### config.mk
export PLATFORM = ihp-sg13g2
export DESIGN_NAME = flit_injector
export DESIGN_NICKNAME = d
export VERILOG_FILES = /design/src/rtl/flit_injector_pkg.sv /design/src/rtl/flit_injector_out_reg.sv /design/src/rtl/flit_injector.sv
export SDC_FILE = /design/constraint.sdc
export NUM_CORES = 1
export LEC_CHECK = 0
export BUFFER_PORTS_ARGS = -buffer_cell sg13g2_buf_4
export CAP_MARGIN = 20
export CORE_AREA = 20 20 126 129
export CTS_CLUSTER_DIAMETER = 200
export DETAILED_ROUTE_END_ITERATION = 10
export DIE_AREA = 0 0 146 149
export PLACE_DENSITY_LB_ADDON = 0.25
export SYNTH_ARGS = -nofsm -noshare
export SYNTH_HDL_FRONTEND = slang
export SYNTH_SLANG_ARGS = --single-unit
export TNS_END_PERCENT = 30
### constraint.sdc
create_clock -name clk -period 1.1 [get_ports clk]
set_input_delay 0.11 -clock clk [delete_from_list [all_inputs] [get_ports clk]]
set_output_delay 0.11 -clock clk [all_outputs]
set_load 0.02 [all_outputs]
### src/rtl/flit_injector_pkg.sv
// Shared types for the flit injector: flit layout, head-field packing and FSM states.
package flit_injector_pkg;

  localparam int FLIT_DATA_W = 32;
  localparam int PKG_MAX_LEN = 16;
  localparam int PKG_LEN_W   = $clog2(PKG_MAX_LEN + 1);
  localparam int ADDR_W      = 4;

  typedef logic [ADDR_W-1:0] PORT_ADDR_t;

  typedef enum logic [1:0] {
    FT_HEAD     = 2'd0,
    FT_BODY     = 2'd1,
    FT_TAIL     = 2'd2,
    FT_HEADTAIL = 2'd3
  } FLIT_TYPE_t;

  // Packed into the low bits of a head flit's data field.
  typedef struct packed {
    PORT_ADDR_t           dest;
    PORT_ADDR_t           src;
    logic [PKG_LEN_W-1:0] len;
  } HEAD_INFO_t;

  typedef enum logic [1:0] {
    S_IDLE = 2'd0,
    S_HEAD = 2'd1,
    S_BODY = 2'd2,
    S_LAST = 2'd3
  } INJ_STATE_t;

  typedef struct packed {
    FLIT_TYPE_t             ftype;
    logic [FLIT_DATA_W-1:0] data;
  } FLIT_t;

endpackage

### src/rtl/flit_injector_out_reg.sv
// Output holding register: keeps the flit and req stable until the router takes it.
module flit_injector_out_reg
  import flit_injector_pkg::*;
(
  input  logic  clk,
  input  logic  reset_n,
  input  logic  load,
  input  FLIT_t load_flit,
  input  logic  on_off,
  output logic  can_load,
  output FLIT_t flit,
  output logic  req
);

  // Empty, or its current flit leaves on this edge.
  assign can_load = !req || on_off;

  always_ff @(posedge clk or negedge reset_n) begin
    if (!reset_n) begin
      flit <= '0;
      req  <= 1'b0;
    end else if (load && can_load) begin
      flit <= load_flit;
      req  <= 1'b1;
    end else if (req && on_off) begin
      req  <= 1'b0;
    end
  end

endmodule

### src/rtl/flit_injector.sv
// Source-side network interface: segments a descriptor plus payload into HEAD/BODY/TAIL flits.
module flit_injector
  import flit_injector_pkg::*;
#(
  parameter int         DATA_W   = FLIT_DATA_W,
  parameter int         MAX_LEN  = PKG_MAX_LEN,
  parameter int         LEN_W    = $clog2(MAX_LEN + 1),
  parameter PORT_ADDR_t SRC_ADDR = '0
) (
  input  logic              clk,
  input  logic              reset_n,
  input  logic              i_pkt_valid,
  output logic              o_pkt_ready,
  input  PORT_ADDR_t        i_pkt_dest,
  input  logic [LEN_W-1:0]  i_pkt_len,
  input  logic              i_data_valid,
  input  logic [DATA_W-1:0] i_data,
  output logic              o_data_ready,
  output FLIT_t             o_flit,
  output logic              o_upstream_req,
  input  logic              i_on_off,
  output logic              o_busy,
  output logic [15:0]       o_pkt_sent,
  output INJ_STATE_t        o_state
);

  // Handshakes: descriptor and payload words move on a rising edge with valid&ready
  // (ready never depends on valid); a flit moves on a rising edge with o_upstream_req&i_on_off.

  INJ_STATE_t       state, state_nx;
  logic [LEN_W-1:0] rem_q;
  logic [LEN_W-1:0] len_c;
  logic [15:0]      sent_q;
  logic             rdy_en;
  logic             load, can_load, xfer, word_ok, sent_inc;
  FLIT_t            load_flit;
  HEAD_INFO_t       head_info;

  assign len_c = (i_pkt_len > LEN_W'(MAX_LEN)) ? LEN_W'(MAX_LEN) : i_pkt_len;
  assign head_info = '{dest: i_pkt_dest, src: SRC_ADDR, len: PKG_LEN_W'(len_c)};
  assign xfer = o_upstream_req && i_on_off;

  flit_injector_out_reg u_out_reg (
    .clk       (clk),
    .reset_n   (reset_n),
    .load      (load),
    .load_flit (load_flit),
    .on_off    (i_on_off),
    .can_load  (can_load),
    .flit      (o_flit),
    .req       (o_upstream_req)
  );

  always_comb begin
    state_nx     = state;
    load         = 1'b0;
    load_flit    = '0;
    o_pkt_ready  = 1'b0;
    o_data_ready = 1'b0;
    sent_inc     = 1'b0;
    word_ok      = 1'b0;
    case (state)
      S_IDLE: begin
        o_pkt_ready = rdy_en;
        if (rdy_en && i_pkt_valid) begin
          load            = 1'b1;
          load_flit.ftype = (len_c == '0) ? FT_HEADTAIL : FT_HEAD;
          load_flit.data  = FLIT_DATA_W'(head_info);
          state_nx        = S_HEAD;
        end
      end
      S_HEAD: begin
        // The first word may load while the head leaves, so HEAD/BODY go out back to back.
        o_data_ready = (rem_q != '0) && can_load;
        if (xfer) begin
          if (rem_q == '0) begin
            state_nx = S_IDLE;
            sent_inc = 1'b1;
          end else begin
            state_nx = S_BODY;
          end
        end
      end
      S_BODY: o_data_ready = can_load;
      S_LAST: begin
        if (xfer) begin
          state_nx = S_IDLE;
          sent_inc = 1'b1;
        end
      end
      default: state_nx = S_IDLE;
    endcase
    word_ok = o_data_ready && i_data_valid;
    if (word_ok) begin
      load            = 1'b1;
      load_flit.ftype = (rem_q == LEN_W'(1)) ? FT_TAIL : FT_BODY;
      load_flit.data  = FLIT_DATA_W'(i_data);
      if (rem_q == LEN_W'(1)) state_nx = S_LAST;
    end
  end

  always_ff @(posedge clk or negedge reset_n) begin
    if (!reset_n) state <= S_IDLE;
    else          state <= state_nx;
  end

  always_ff @(posedge clk or negedge reset_n) begin
    if (!reset_n) begin
      rem_q  <= '0;
      sent_q <= '0;
      rdy_en <= 1'b0;
    end else begin
      rdy_en <= 1'b1;
      if (state == S_IDLE && rdy_en && i_pkt_valid) rem_q <= len_c;
      else if (word_ok)                             rem_q <= rem_q - LEN_W'(1);
      if (sent_inc) sent_q <= sent_q + 16'd1;
    end
  end

  assign o_busy     = (state != S_IDLE);
  assign o_pkt_sent = sent_q;
  assign o_state    = state;

endmodule

**Word-level counts from Yosys, hierarchy flattened**

Cells that the tools add are included.

- Bits of input ports: 46
- Register bits: 59

- Muxes and demuxes: 26
- Add/subtract/negate cells: 2
- $lt $le $gt $ge: 1
- Eq/ne operators: 4
- Reduce and logical (&&, ||, !) cells: 16

Operators by type and width:

| cell | number |
|---|---|
| $mux W34 | 3 |
| $add A16 B1 Y16 const B | 1 |
| $mux W2 | 8 |
| $mux W5 | 3 |
| $logic_not A5 Y1 | 2 |
| $mux W1 | 9 |
| $logic_and A1 B1 Y1 | 7 |
| $pmux W2 S3 | 1 |
| $reduce_bool A2 Y1 | 3 |
| $eq A5 B1 Y1 const B | 1 |
| $gt A5 B5 Y1 const B | 1 |
| $reduce_bool A5 Y1 | 1 |
| $sub A5 B1 Y5 const B | 1 |
| $eq A2 B2 Y1 const B | 2 |
| $pmux W1 S2 | 2 |
| $eq A2 B1 Y1 const B | 1 |
| $logic_not A2 Y1 | 1 |
| $logic_not A1 Y1 | 1 |
| $logic_or A1 B1 Y1 | 1 |

**Logic depth before layout (Yosys ltp)**

Gate-level depths: netlist of run 1.

- Depth in word-level cells: 8
- Gate-level depth with buffers: 8

**Hierarchy**

A second synthesis of run 1 with hierarchy kept.

- Cells, all modules: 249
- Area, all modules: 5,201.5 µm²

Modules (own cells, without submodules):

| module | times used | area each (µm²) | cells an instance |
|---|---|---|---|
| flit_injector | 1 | 2,668.6 | 173 |
| flit_injector_out_reg | 1 | 2,532.9 | 76 |

**Worst setup path after synthesis of run 1**

Ideal clock, no wire load.

- Path type: reg2reg
- Start: register sent_q[0], in the netlist o_pkt_sent[0]
- End: register sent_q[13], in the netlist o_pkt_sent[13]
- Library setup time: 0.125 ns
- Path slack: -0.077 ns
- Path buffers: 0
- Stages on the path, launching flop included: 6
- Data arrival time: 1.052 ns
- Data required time: 0.975 ns
- Cell sequence: dfrbpq_1 -> nand4_1 -> or2_1 -> nor4_2 -> nand4_1 -> xnor2_1

- Longest elaborated chain between the ends: 1

Ends and longest elaborated chain:

| what | line | text |
|---|---|---|
| start, declared | flit_injector.sv:33 | `logic [15:0] sent_q;` |
| start signal, assigned | flit_injector.sv:116 | `if (sent_inc) sent_q <= sent_q + 16'd1;` |
| $add A16 B1 Y16 | flit_injector.sv:116 |  |

No other way between the ends.
A chain may end at the register's enable or synchronous reset.

**Worst setup path after layout of run 1**

- Start: register rem_q[1]
- End: register u_out_reg.flit[20] in the netlist's numbering

- Longest elaborated chain between the ends: 6
- Elaborated cells between the ends (all ways): 7
- Those cells by class: mux (3); reduce/logical (4)

Ends and longest elaborated chain:

| what | line | text |
|---|---|---|
| start, declared | flit_injector.sv:31 | `logic [LEN_W-1:0] rem_q;` |
| start signal, assigned | flit_injector.sv:114 | `if (state == S_IDLE && rdy_en && i_pkt_valid) rem_q <= len_c;` |
| start signal, assigned | flit_injector.sv:115 | `else if (word_ok) rem_q <= rem_q - LEN_W'(1);` |
| $reduce_bool A5 Y1 (*) | flit_injector.sv:74 | `o_data_ready = (rem_q != '0) && can_load;` |
| $logic_and A1 B1 Y1 (*) | flit_injector.sv:74 |  |
| $pmux W1 S2 (*) | flit_injector.sv:62 | `case (state)` |
| $logic_and A1 B1 Y1 (*) | flit_injector.sv:93 | `word_ok = o_data_ready && i_data_valid;` |
| $mux W1 | flit_injector.sv:94 | `if (word_ok) begin` |
| $logic_and A1 B1 Y1 | flit_injector_out_reg.sv:22 | `end else if (load && can_load) begin` |
| end signal, assigned | flit_injector_out_reg.sv:23 | `flit <= load_flit;` |
| end, declared | flit_injector_out_reg.sv:11 | `output FLIT_t flit,` |

Every way passes the cells marked *; elsewhere a longest branch is shown, timed or not.

==> results of run 1 <==
## worst max path at each step
| stage | end | slack (ns) | depth (start not counted) | start |
|---|---|---|---|---|
| 2_1_floorplan | u_out_reg.flit[11] | -0.009 | 8 | rem_q[1] |
| 3_3_place_gp | u_out_reg.flit[16] | -0.02 | 6 | rem_q[1] |
| 3_5_place_dp | o_pkt_sent[13] | -0.04 | 5 | rem_q[1] |
| 4_1_cts | o_data_ready | -0.1 | 6 | rem_q[2] |
| 5_1_grt | u_out_reg.flit[20] | -0.15 | 7 | rem_q[1] |
| 6_report | u_out_reg.flit[20] | -0.10 | 7 | rem_q[1] |
## metal layers
layer	GRT usage, %	part of all wire (%)	vias to the layer above
Metal1	-	-	1397
Metal2	21.62	54	1267
Metal3	12.41	43	57
Metal4	0	2.8	0
Metal5	0	0	-
## power by group through the flow
stage | clock network, mW | logic, mW | registers (mW)
after floorplan | 0 | 1.23 | 4.63
after global placement | 0 | 3.00 | 4.25
after detailed placement | 0 | 3.03 | 4.28
after CTS | 1.90 | 3.30 | 4.25
after global routing | 1.99 | 3.80 | 4.32
final | 1.88 | 3.53 | 4.27
## cells by family (layout without fill, tap and decap cells)
family	count (synthesis)	after routing	synth area share (%)
muxes	1	1	0.3674
buffers and inverters	45	267	6.503
and+or+nand+nor	96	96	17.78
other	1	1	0.1470
xor gates and xnor gates	20	20	5.879
AOI/OAI and AO/OA	55	55	10.79
DFF	59	59	58.53
## flip-flops by register name (all words and copies together), names as in the netlist
register and cells:
u_out_reg.flit 34, o_pkt_sent 16, rem_q 5, o_state 2
rdy_en 1, u_out_reg.req 1
## cells in the mapped netlist (2+ instances only)
| cell type | count | area [sq um] |
|---|---|---|
| dfrbpq_1 | 59 | 2890 |
| nor3_1 | 3 | 27.22 |
| nor2b_1 | 4 | 36.29 |
| xnor2_1 | 12 | 174.2 |
| nand2b_1 | 2 | 18.14 |
| inv_1 | 37 | 201.4 |
| a21oi_1 | 4 | 36.29 |
| buf_8 | 3 | 70.76 |
| o21ai_1 | 36 | 326.6 |
| nor4_2 | 2 | 43.55 |
| and2_1 | 2 | 18.14 |
| nor2_1 | 6 | 43.55 |
| and3_1 | 2 | 25.40 |
| nand4_1 | 6 | 65.32 |
| or2_1 | 5 | 45.36 |
| xor2_1 | 8 | 116.1 |
| nor4_1 | 2 | 21.77 |
| a22oi_1 | 12 | 130.2 |
| buf_2 | 3 | 27.22 |
| nand2_2 | 2 | 21.77 |
| nand2_1 | 41 | 297.6 |
| nor3_2 | 2 | 32.66 |
| a21o_1 | 2 | 25.40 |
| nand3_1 | 9 | 81.65 |
| nor2_2 | 3 | 32.66 |
## layout make-up
class / count / area, sq um / share of cell area, %
Clock buffer: 27 / 464.5 / 5.744
Clock inverter: 5 / 27.22 / 0.3365
Inverter: 37 / 201.4 / 2.490
Multi-Input combinational cell: 172 / 1774 / 21.94
Sequential cell: 59 / 2903 / 35.90
Tie cell: 1 / 7.258 / 0.08975
Timing Repair Buffer: 198 / 2709 / 33.50
## worst min-delay path, stage by stage
cell and delay, ns:
buf_4 0.06, a22oi_1 0.08, o21ai_1 0.06
## per-stage QoR
step | cells | power (mW) | hold slack [ns]
finish | 499 | 9.678 | 0.01683
global route | 499 | 10.11 | 0.009148
CTS | 496 | 9.453 | 0.005546
detailed placement | 420 | 7.313 | 0.2741
global placement | 420 | 7.254 | 0.2712
floorplan | 277 | 5.861 | 0.2056
## repair_timing
action / in CTS / in global routing
hold buffers: 37 / 1
setup endpoints to repair: 28 / 55
pin swaps: 9 / 14
gates resized for setup: 15 / 21
setup buffers: 7 / 3
endpoints found under the hold margin: 35 / 1
==> run metrics, run 1 <==
post-route setup slack=-0.1031 ns; Slew HR=90.81%; post-route cell area=8087 sq um; die area=21750 sq um; Post-Place Cell Area=6739 sq um; Layout Nets=532; Hold Path Class=in2reg; commonest non-fill, non-tap cell in the layout=buf_4; First-pass DRT Iterations=4; grt total ovfl=0; PwrDens=1197 nW/um^2; ANT cells=0; Synth Cell Area=4939 sq um; Overall Global Routing Usage=8.191%; Port Buf Inserts=101; Largest stage delay, worst path=0.26 ns; worst hold path cell count=3; ys flop type=dfrbpq_1; Setup crit end kind=flop; via count=2721; Clock Path Buffers=2; origin of the critical flop-to-flop path=rem_q[1]; CP bufs+invs=2; Distinct cells, synth=35; routed wl Metal4=355 um; Flop pwr share=44.1%; P_int=6.983 mW; Vias/cell=5.453; antenna-violating nets left=0; layout cell share with drive strength beyond 1=35.67%; combinational share of power=36.5%; initial drt markers=225; I/O pin count=102; Max-Cap Viols=0; pre-CTS setup slack=-0.04160 ns; Clk Latency, worst-skew pair=0.33 ns; RD Place Congestion=0.5463; endpoints failing setup=33; wire length per cell=25.48 um; Worst EP required=1.29 ns; R2R Setup Slk=-0.10 ns; Crit-path slowest cell=or4_2; CTS tree=done; Tcrit/Tclk final=109.4%; Mean Syn Cell Area=17.83 sq um; Syn Nets=323; final core occ=72.35%; unrepaired setup endpoints after global routing=true; critical path startpoint category=flop; run status=complete, but fails checks; clk root buf=buf_4; Setup CP Type=reg2reg; Hold Path End=u_out_reg.flit[12]; fill cell count=466; max-fanout violation count=1; die height=149 um; fin crit period=1.203 ns; register area share after synthesis=58.53%; pin count of the biggest net entering global routing=17; number of global-route vias before repair=2808; Worst VDD drop=0.01952 V; CTS H-tree depth=4; Slew Viols, Final=0; sw frac=27.85%; Register-to-Register Path Depth=7; P_sw=2.695 mW; violated checks=fanout limit, setup timing; initial antenna violation count=0; Mapped Cells=277; Clock power frac=19.4%; Post-Route WL=12.71 mm; maximum fanout along the worst path=8; most frequent cells in the layout=buf_4, dfrbpq_1, buf_1; crit path cell chain=or4_2, nor3_2, or2_1, nand2_2, buf_8, buf_8, o21ai_1; Metal2 WL=6.869 mm; max frequency=831.2 MHz; CP top delay family=simple AND/OR/NAND/NOR gates; initial core utilization=44.19%; Reg2Reg Capture Point=u_out_reg.flit[20]; worst slew pin tran=0.2305 ns; row count=28; Area Growth Syn to Fin=63.74%; Arrival @ worst endpoint=1.39 ns; clk_skew=0.003696 ns; hold path start=i_data[12]; Die Wd=146 um; num tapcells=0; post-synthesis register bit count=59; routed wl Metal3=5.489 mm; first-pass GRT wire length=19.39 mm; Core Area=11180 sq um; CTS sink cnt=59; hpwl dp=9.052 mm; Leak=279.9 nW; Synth Warn #=1; setup TNS=-1.667 ns; # DRC=0; final hold vios=0; CTS clk-pin slew, worst paths=0.03 ns; TritonCTS Buffers=17; CP dominant cell by count=buf_8
No activity file was read; power rests on OpenSTA's default activity.
==> run 2: changes to the inputs <==
--- a/config.mk
+++ b/config.mk
@@ -11,7 +11,7 @@
 export CTS_CLUSTER_DIAMETER = 200
 export DETAILED_ROUTE_END_ITERATION = 10
 export DIE_AREA = 0 0 146 149
-export PLACE_DENSITY_LB_ADDON = 0.25
+export PLACE_DENSITY_LB_ADDON = 0.1
 export SYNTH_ARGS = -nofsm -noshare
 export SYNTH_HDL_FRONTEND = slang
 export SYNTH_SLANG_ARGS = --single-unit
==> run 2 against run 1 <==
Effect of this change:
- the flow still finishes with violations (fanout limit, setup timing)
- combinational power shrank 2%
- register-to-register slack gained 0.02 ns
- die area is the same
- clock skew grew 0.0025 ns
- core utilization grew 0.16 points
- via count shrank 3.1%
- sequential share of layout area shrank 0.10 points
- critical path type unchanged
==> run metrics, run 2 (synthesized netlist as in run 1, its figures left out) <==
wire length per cell=24.61 um (was 25.48 um); Reg2Reg Capture Point=u_out_reg.flit[15] (was u_out_reg.flit[20]); critical path startpoint category=flop (unchanged); # DRC=0 (unchanged); Hold Path Class=in2reg (unchanged); Die Wd=146 um (unchanged); ANT cells=0 (unchanged); Overall Global Routing Usage=7.950% (was 8.191%); Leak=270.5 nW (was 279.9 nW); grt total ovfl=0 (unchanged); run status=complete, but fails checks (unchanged); Clock Path Buffers=2 (unchanged); layout cell share with drive strength beyond 1=33.60% (was 35.67%); CTS H-tree depth=4 (unchanged); Vias/cell=5.209 (was 5.453); via count=2636 (was 2721); Setup crit end kind=flop (unchanged); fin crit period=1.180 ns (was 1.203 ns); CP bufs+invs=2 (unchanged); worst slew pin tran=0.2341 ns (was 0.2305 ns); Max-Cap Viols=0 (unchanged); unrepaired setup endpoints after global routing=true (unchanged); most frequent cells in the layout=buf_4, buf_1, dfrbpq_1 (was buf_4, dfrbpq_1, buf_1); initial core utilization=44.19% (unchanged); final core occ=72.52% (was 72.35%); Slew HR=90.66% (was 90.81%); Core Area=11180 sq um (unchanged); die area=21750 sq um (unchanged); clk root buf=buf_4 (unchanged); hpwl dp=9.073 mm (was 9.052 mm); I/O pin count=102 (unchanged); Hold WS=0.01122 ns (was 0.01683 ns); Post-Place Cell Area=6757 sq um (was 6739 sq um); Clk Latency, worst-skew pair=0.33 ns (about the same); Arrival @ worst endpoint=1.38 ns (was 1.39 ns); initial antenna violation count=0 (unchanged); hold path start=i_pkt_len[4] (was i_data[12]); First-pass DRT Iterations=4 (unchanged); max frequency=847.4 MHz (was 831.2 MHz); final hold vios=0 (unchanged); number of global-route vias before repair=2783 (was 2808); PwrDens=1179 nW/um^2 (was 1197 nW/um^2); Register-to-Register Path Depth=7 (unchanged); CTS clk-pin slew, worst paths=0.03 ns (about the same); crit path cell chain=or4_2, nor3_2, or2_1, nand2_2, buf_1, buf_2, o21ai_1 (was or4_2, nor3_2, or2_1, nand2_2, buf_8, buf_8, o21ai_1); initial drt markers=109 (was 225); Largest stage delay, worst path=0.26 ns (about the same); clk_skew=0.006157 ns (was 0.003696 ns); CP top delay family=simple AND/OR/NAND/NOR gates (unchanged); num tapcells=0 (unchanged); CTS tree=done (unchanged); TritonCTS Buffers=17 (unchanged); origin of the critical flop-to-flop path=rem_q[1] (unchanged); die height=149 um (unchanged); setup TNS=-1.559 ns (was -1.667 ns); Layout Nets=542 (was 532); maximum fanout along the worst path=5 (was 8); CTS sink cnt=59 (unchanged); max reg flops=34 (unchanged); max-fanout violation count=1 (unchanged); Crit-path slowest cell=or4_2 (unchanged); violated checks=fanout limit, setup timing (unchanged); Setup CP Type=reg2reg (unchanged); Worst VDD drop=0.01762 V (was 0.01952 V); RD Place Congestion=0.5464 (was 0.5463); commonest non-fill, non-tap cell in the layout=buf_4 (unchanged); R2R Setup Slk=-0.08 ns (was -0.10 ns); Post-Route WL=12.46 mm (was 12.71 mm); Top reg by flops=u_out_reg.flit (unchanged); endpoints failing setup=42 (was 33); total power=9.558 mW (was 9.678 mW); worst hold path cell count=3 (unchanged); post-route setup slack=-0.08015 ns (was -0.1031 ns); Worst EP required=1.30 ns (was 1.29 ns); antenna-violating nets left=0 (unchanged); Port Buf Inserts=101 (unchanged); Tcrit/Tclk final=107.3% (was 109.4%); Area Growth Syn to Fin=64.11% (was 63.74%); Slew Viols, Final=0 (unchanged); first-pass GRT wire length=18.94 mm (was 19.39 mm); Hold Path End=u_out_reg.flit[4] (was u_out_reg.flit[12]); row count=28 (unchanged); pin count of the biggest net entering global routing=17 (unchanged); post-route cell area=8105 sq um (was 8087 sq um)
-- run 2: how the worst max path moves through the flow --
stage	startpoint	end	slack (ns)	cells after the start
final	rem_q[1]	u_out_reg.flit[15]	-0.08	7
after global routing	o_state[0]	u_out_reg.flit[3]	-0.15	9
after CTS	rem_q[2]	o_data_ready	-0.04	5
after detailed placement	rem_q[1]	o_pkt_sent[13]	-0.06	5
after global placement	rem_q[1]	o_pkt_sent[13]	-0.05	5
after floorplan	rem_q[1]	u_out_reg.flit[11]	-0.009	8
-- run 2: area by class of cell --
cell class,instances,area (sq um)
tie,1,7.258
fill,501,3072
inverter,37,201.4
multi-input combinational,172,1776
timing repair buffer,208,2749
sequential,59,2901
clock inverter,5,27.22
clock buffer,24,442.7
-- run 2: per-stage QoR --
stage,setup slack [ns],std cells
after global placement,-0.04573,425
after floorplan,-0.009071,277
after detailed placement,-0.06106,425
after global routing,-0.1502,506
final,-0.08015,506
after CTS,-0.03601,495
-- run 2: layer usage --
layer	vias to the layer above	track usage [%]	routed length (um)
Metal5	-	0	0
Metal2	1207	21.21	6982
Metal1	1409	-	-
Metal4	0	0	117
Metal3	20	11.88	5355
-- run 2: power by group --
| group | switching [mW] | internal (mW) |
|---|---|---|
| registers | 0.275 | 3.97 |
| clock network | 0.665 | 1.18 |
| logic | 1.70 | 1.77 |
-- run 2: repair_timing --
| item | in CTS | in global routing |
|---|---|---|
| setup buffers | 6 | 11 |
| resized for setup | 9 | 21 |
| hold buffers | 36 | 0 |
| setup endpoints to repair | 26 | 50 |
| pin swaps | 9 | 21 |
| hold endpoints to repair | 33 | 0 |
-- run 2: worst register-to-register path, stage delays in order (launching register included) --
cell and delay (ns):
dfrbpq_2 0.19, or4_2 0.26, nor3_2 0.10, or2_1 0.12, nand2_2 0.12, buf_1 0.10, buf_2 0.08, o21ai_1 0.08
==> run 3: changes to the inputs <==
--- a/config.mk
+++ b/config.mk
@@ -11,6 +11,7 @@
 export CTS_CLUSTER_DIAMETER = 200
 export DETAILED_ROUTE_END_ITERATION = 10
 export DIE_AREA = 0 0 146 149
+export MAX_ROUTING_LAYER = Metal4
 export PLACE_DENSITY_LB_ADDON = 0.1
 export SYNTH_ARGS = -nofsm -noshare
 export SYNTH_HDL_FRONTEND = slang
==> run 3 against run 2 <==
Effect of this change:
- the run still ends with fanout limit, setup timing unresolved
- wire length about the same
- hold slack got worse by 0.0023 ns
- sequential power is essentially flat
- global-route usage up 3.2 points
- register-to-register slack is essentially flat
- clock skew is 0.00059 ns lower
- worst setup slack better by 0.013 ns
- cell count unchanged
- clock-buffer cell count unchanged
- clock power about the same
- critical endpoint is now u_out_reg.flit[21]
- largest power group unchanged
==> run metrics, run 3 (synthesized netlist as in run 1, its figures left out) <==
commonest non-fill, non-tap cell in the layout=buf_4 (unchanged); Clk Latency, worst-skew pair=0.33 ns (about the same); number of global-route vias before repair=2792 (was 2783); PwrDens=1175 nW/um^2 (was 1179 nW/um^2); layout cell share with drive strength beyond 1=33.20% (was 33.60%); Area Growth Syn to Fin=64.03% (was 64.11%); Die Wd=146 um (unchanged); non-filler cells, final=506 (unchanged); most frequent cells in the layout=buf_4, buf_1, dfrbpq_1 (unchanged); origin of the critical flop-to-flop path=rem_q[1] (unchanged); # DRC=0 (unchanged); Setup crit end kind=flop (unchanged); post-route setup slack=-0.06739 ns (was -0.08015 ns); num tapcells=0 (unchanged); routed wl Metal4=215 um (was 117 um); Top reg by flops=u_out_reg.flit (unchanged); die height=149 um (unchanged); initial core utilization=44.19% (unchanged); Critical Path Sink=u_out_reg.flit[21] (was u_out_reg.flit[15]); maximum fanout along the worst path=8 (was 5); Reg2Reg Capture Point=u_out_reg.flit[21] (was u_out_reg.flit[15]); Arrival @ worst endpoint=1.35 ns (was 1.38 ns); first-pass GRT wire length=19.04 mm (was 18.94 mm); initial drt markers=161 (was 109); I/O pin count=102 (unchanged); unrepaired setup endpoints after global routing=true (unchanged); endpoints failing setup=39 (was 42); initial antenna violation count=0 (unchanged); Overall Global Routing Usage=11.13% (was 7.950%); die area=21750 sq um (unchanged); run status=complete, but fails checks (unchanged); CP Launch Point=rem_q[1] (unchanged); violated checks=fanout limit, setup timing (unchanged); Worst EP required=1.28 ns (was 1.30 ns); Vias/cell=5.253 (was 5.209); max-fanout violation count=1 (unchanged); CTS sink cnt=59 (unchanged); max reg flops=34 (unchanged); Hold Path Class=in2reg (unchanged); First-pass DRT Iterations=4 (unchanged); Clock Path Buffers=2 (unchanged); CTS H-tree depth=4 (unchanged); fin crit period=1.167 ns (was 1.180 ns); hpwl dp=9.073 mm (unchanged); max frequency=856.6 MHz (was 847.4 MHz); Slew Viols, Final=0 (unchanged); Leak=269.6 nW (was 270.5 nW); Max-Cap Viols=0 (unchanged); critical path startpoint category=flop (unchanged); Placed Cells=425 (unchanged); Tcrit/Tclk final=106.1% (was 107.3%); row count=28 (unchanged); R2R Setup Slk=-0.07 ns (was -0.08 ns); DR top layer=Metal4 (unchanged); Metal2 WL=6.855 mm (was 6.982 mm); pin count of the biggest net entering global routing=17 (unchanged); Setup CP Type=reg2reg (unchanged); routed wl Metal3=5.377 mm (was 5.355 mm); TritonCTS Buffers=17 (unchanged); antenna-violating nets left=0 (unchanged); ANT cells=0 (unchanged); worst slew pin tran=0.2321 ns (was 0.2341 ns); Layout Nets=542 (unchanged); Worst VDD drop=0.01771 V (was 0.01762 V); CTS tree=done (unchanged); RD Place Congestion=0.6850 (was 0.5464); grt total ovfl=0 (unchanged); Post-Route WL=12.45 mm (was 12.46 mm); Slew HR=90.74% (was 90.66%); Port Buf Inserts=101 (unchanged); via count=2658 (was 2636); Register-to-Register Path Depth=6 (was 7); wire length per cell=24.60 um (was 24.61 um); final hold vios=0 (unchanged); Core Area=11180 sq um (unchanged); CTS clk-pin slew, worst paths=0.03 ns (about the same); clk_skew=0.005570 ns (was 0.006157 ns); clk root buf=buf_4 (unchanged); Hold WS=0.008907 ns (was 0.01122 ns)
## run 3: worst max-delay path: stages (launching register included)
cell      delay [ns]
dfrbpq_2        0.19
or4_2           0.26
nor3_2          0.10
or2_1           0.12
nand2_2         0.13
buf_8           0.12
o21ai_1         0.11
## run 3: repair_timing
item	4_1_cts	5_1_grt
setup endpoints to repair	26	50
gates resized for setup	9	18
setup buffers	6	10
hold buffers	36	1
endpoints found under the hold margin	33	1
cloned	0	0
pin swaps	9	19
## run 3: metal layers
| metal | up-vias | track usage (%) |
|---|---|---|
| Metal1 | 1413 | - |
| Metal2 | 1206 | 21.25 |
| Metal3 | 39 | 11.88 |
| Metal4 | 0 | 0 |
| Metal5 | - | - |
## run 3: cell type report
| type | count | area, sq um |
|---|---|---|
| Clock inverter | 5 | 27.22 |
| Clock buffer | 24 | 442.7 |
| Inverter | 37 | 201.4 |
| Sequential cell | 59 | 2901 |
| Timing Repair Buffer | 208 | 2749 |
| Multi-Input combinational cell | 172 | 1773 |
| Fill cell | 505 | 3075 |
| Tie cell | 1 | 7.258 |
## run 3: how the worst min path moves through the flow
| stage | startpoint | endpoint | slack, ns | depth (start not counted) |
|---|---|---|---|---|
| 6_report | i_data[4] | u_out_reg.flit[4] | 0.009 | 3 |
| 5_1_grt | i_pkt_dest[0] | u_out_reg.flit[9] | 0.005 | 3 |
| 4_1_cts | i_pkt_dest[0] | u_out_reg.flit[9] | 0.000003 | 3 |
| 3_5_place_dp | i_data[6] | u_out_reg.flit[6] | 0.27 | 3 |
| 3_3_place_gp | i_data[22] | u_out_reg.flit[22] | 0.27 | 3 |
| 2_1_floorplan | reset_n | o_pkt_sent[10] | 0.21 | 0 |
## run 3: per-stage QoR
stage          cell area [sq um]  power, mW  setup slack, ns  util, %  setup TNS, ns
2_1_floorplan               4959      5.861        -0.009071        -        -0.1890
3_3_place_gp                6757      7.248         -0.04573    60.45       -0.05559
3_5_place_dp                6757      7.304         -0.06106    60.45        -0.3126
4_1_cts                     7902      9.357         -0.03601    70.70        -0.3880
5_1_grt                     8101      9.964          -0.1400    72.48         -4.376
6_report                    8101      9.519         -0.06739    72.48         -1.038
## run 3: where the power goes
group          switching (mW)  internal [mW]
clock                   0.666           1.18
sequential              0.275           3.97
combinational            1.68           1.74
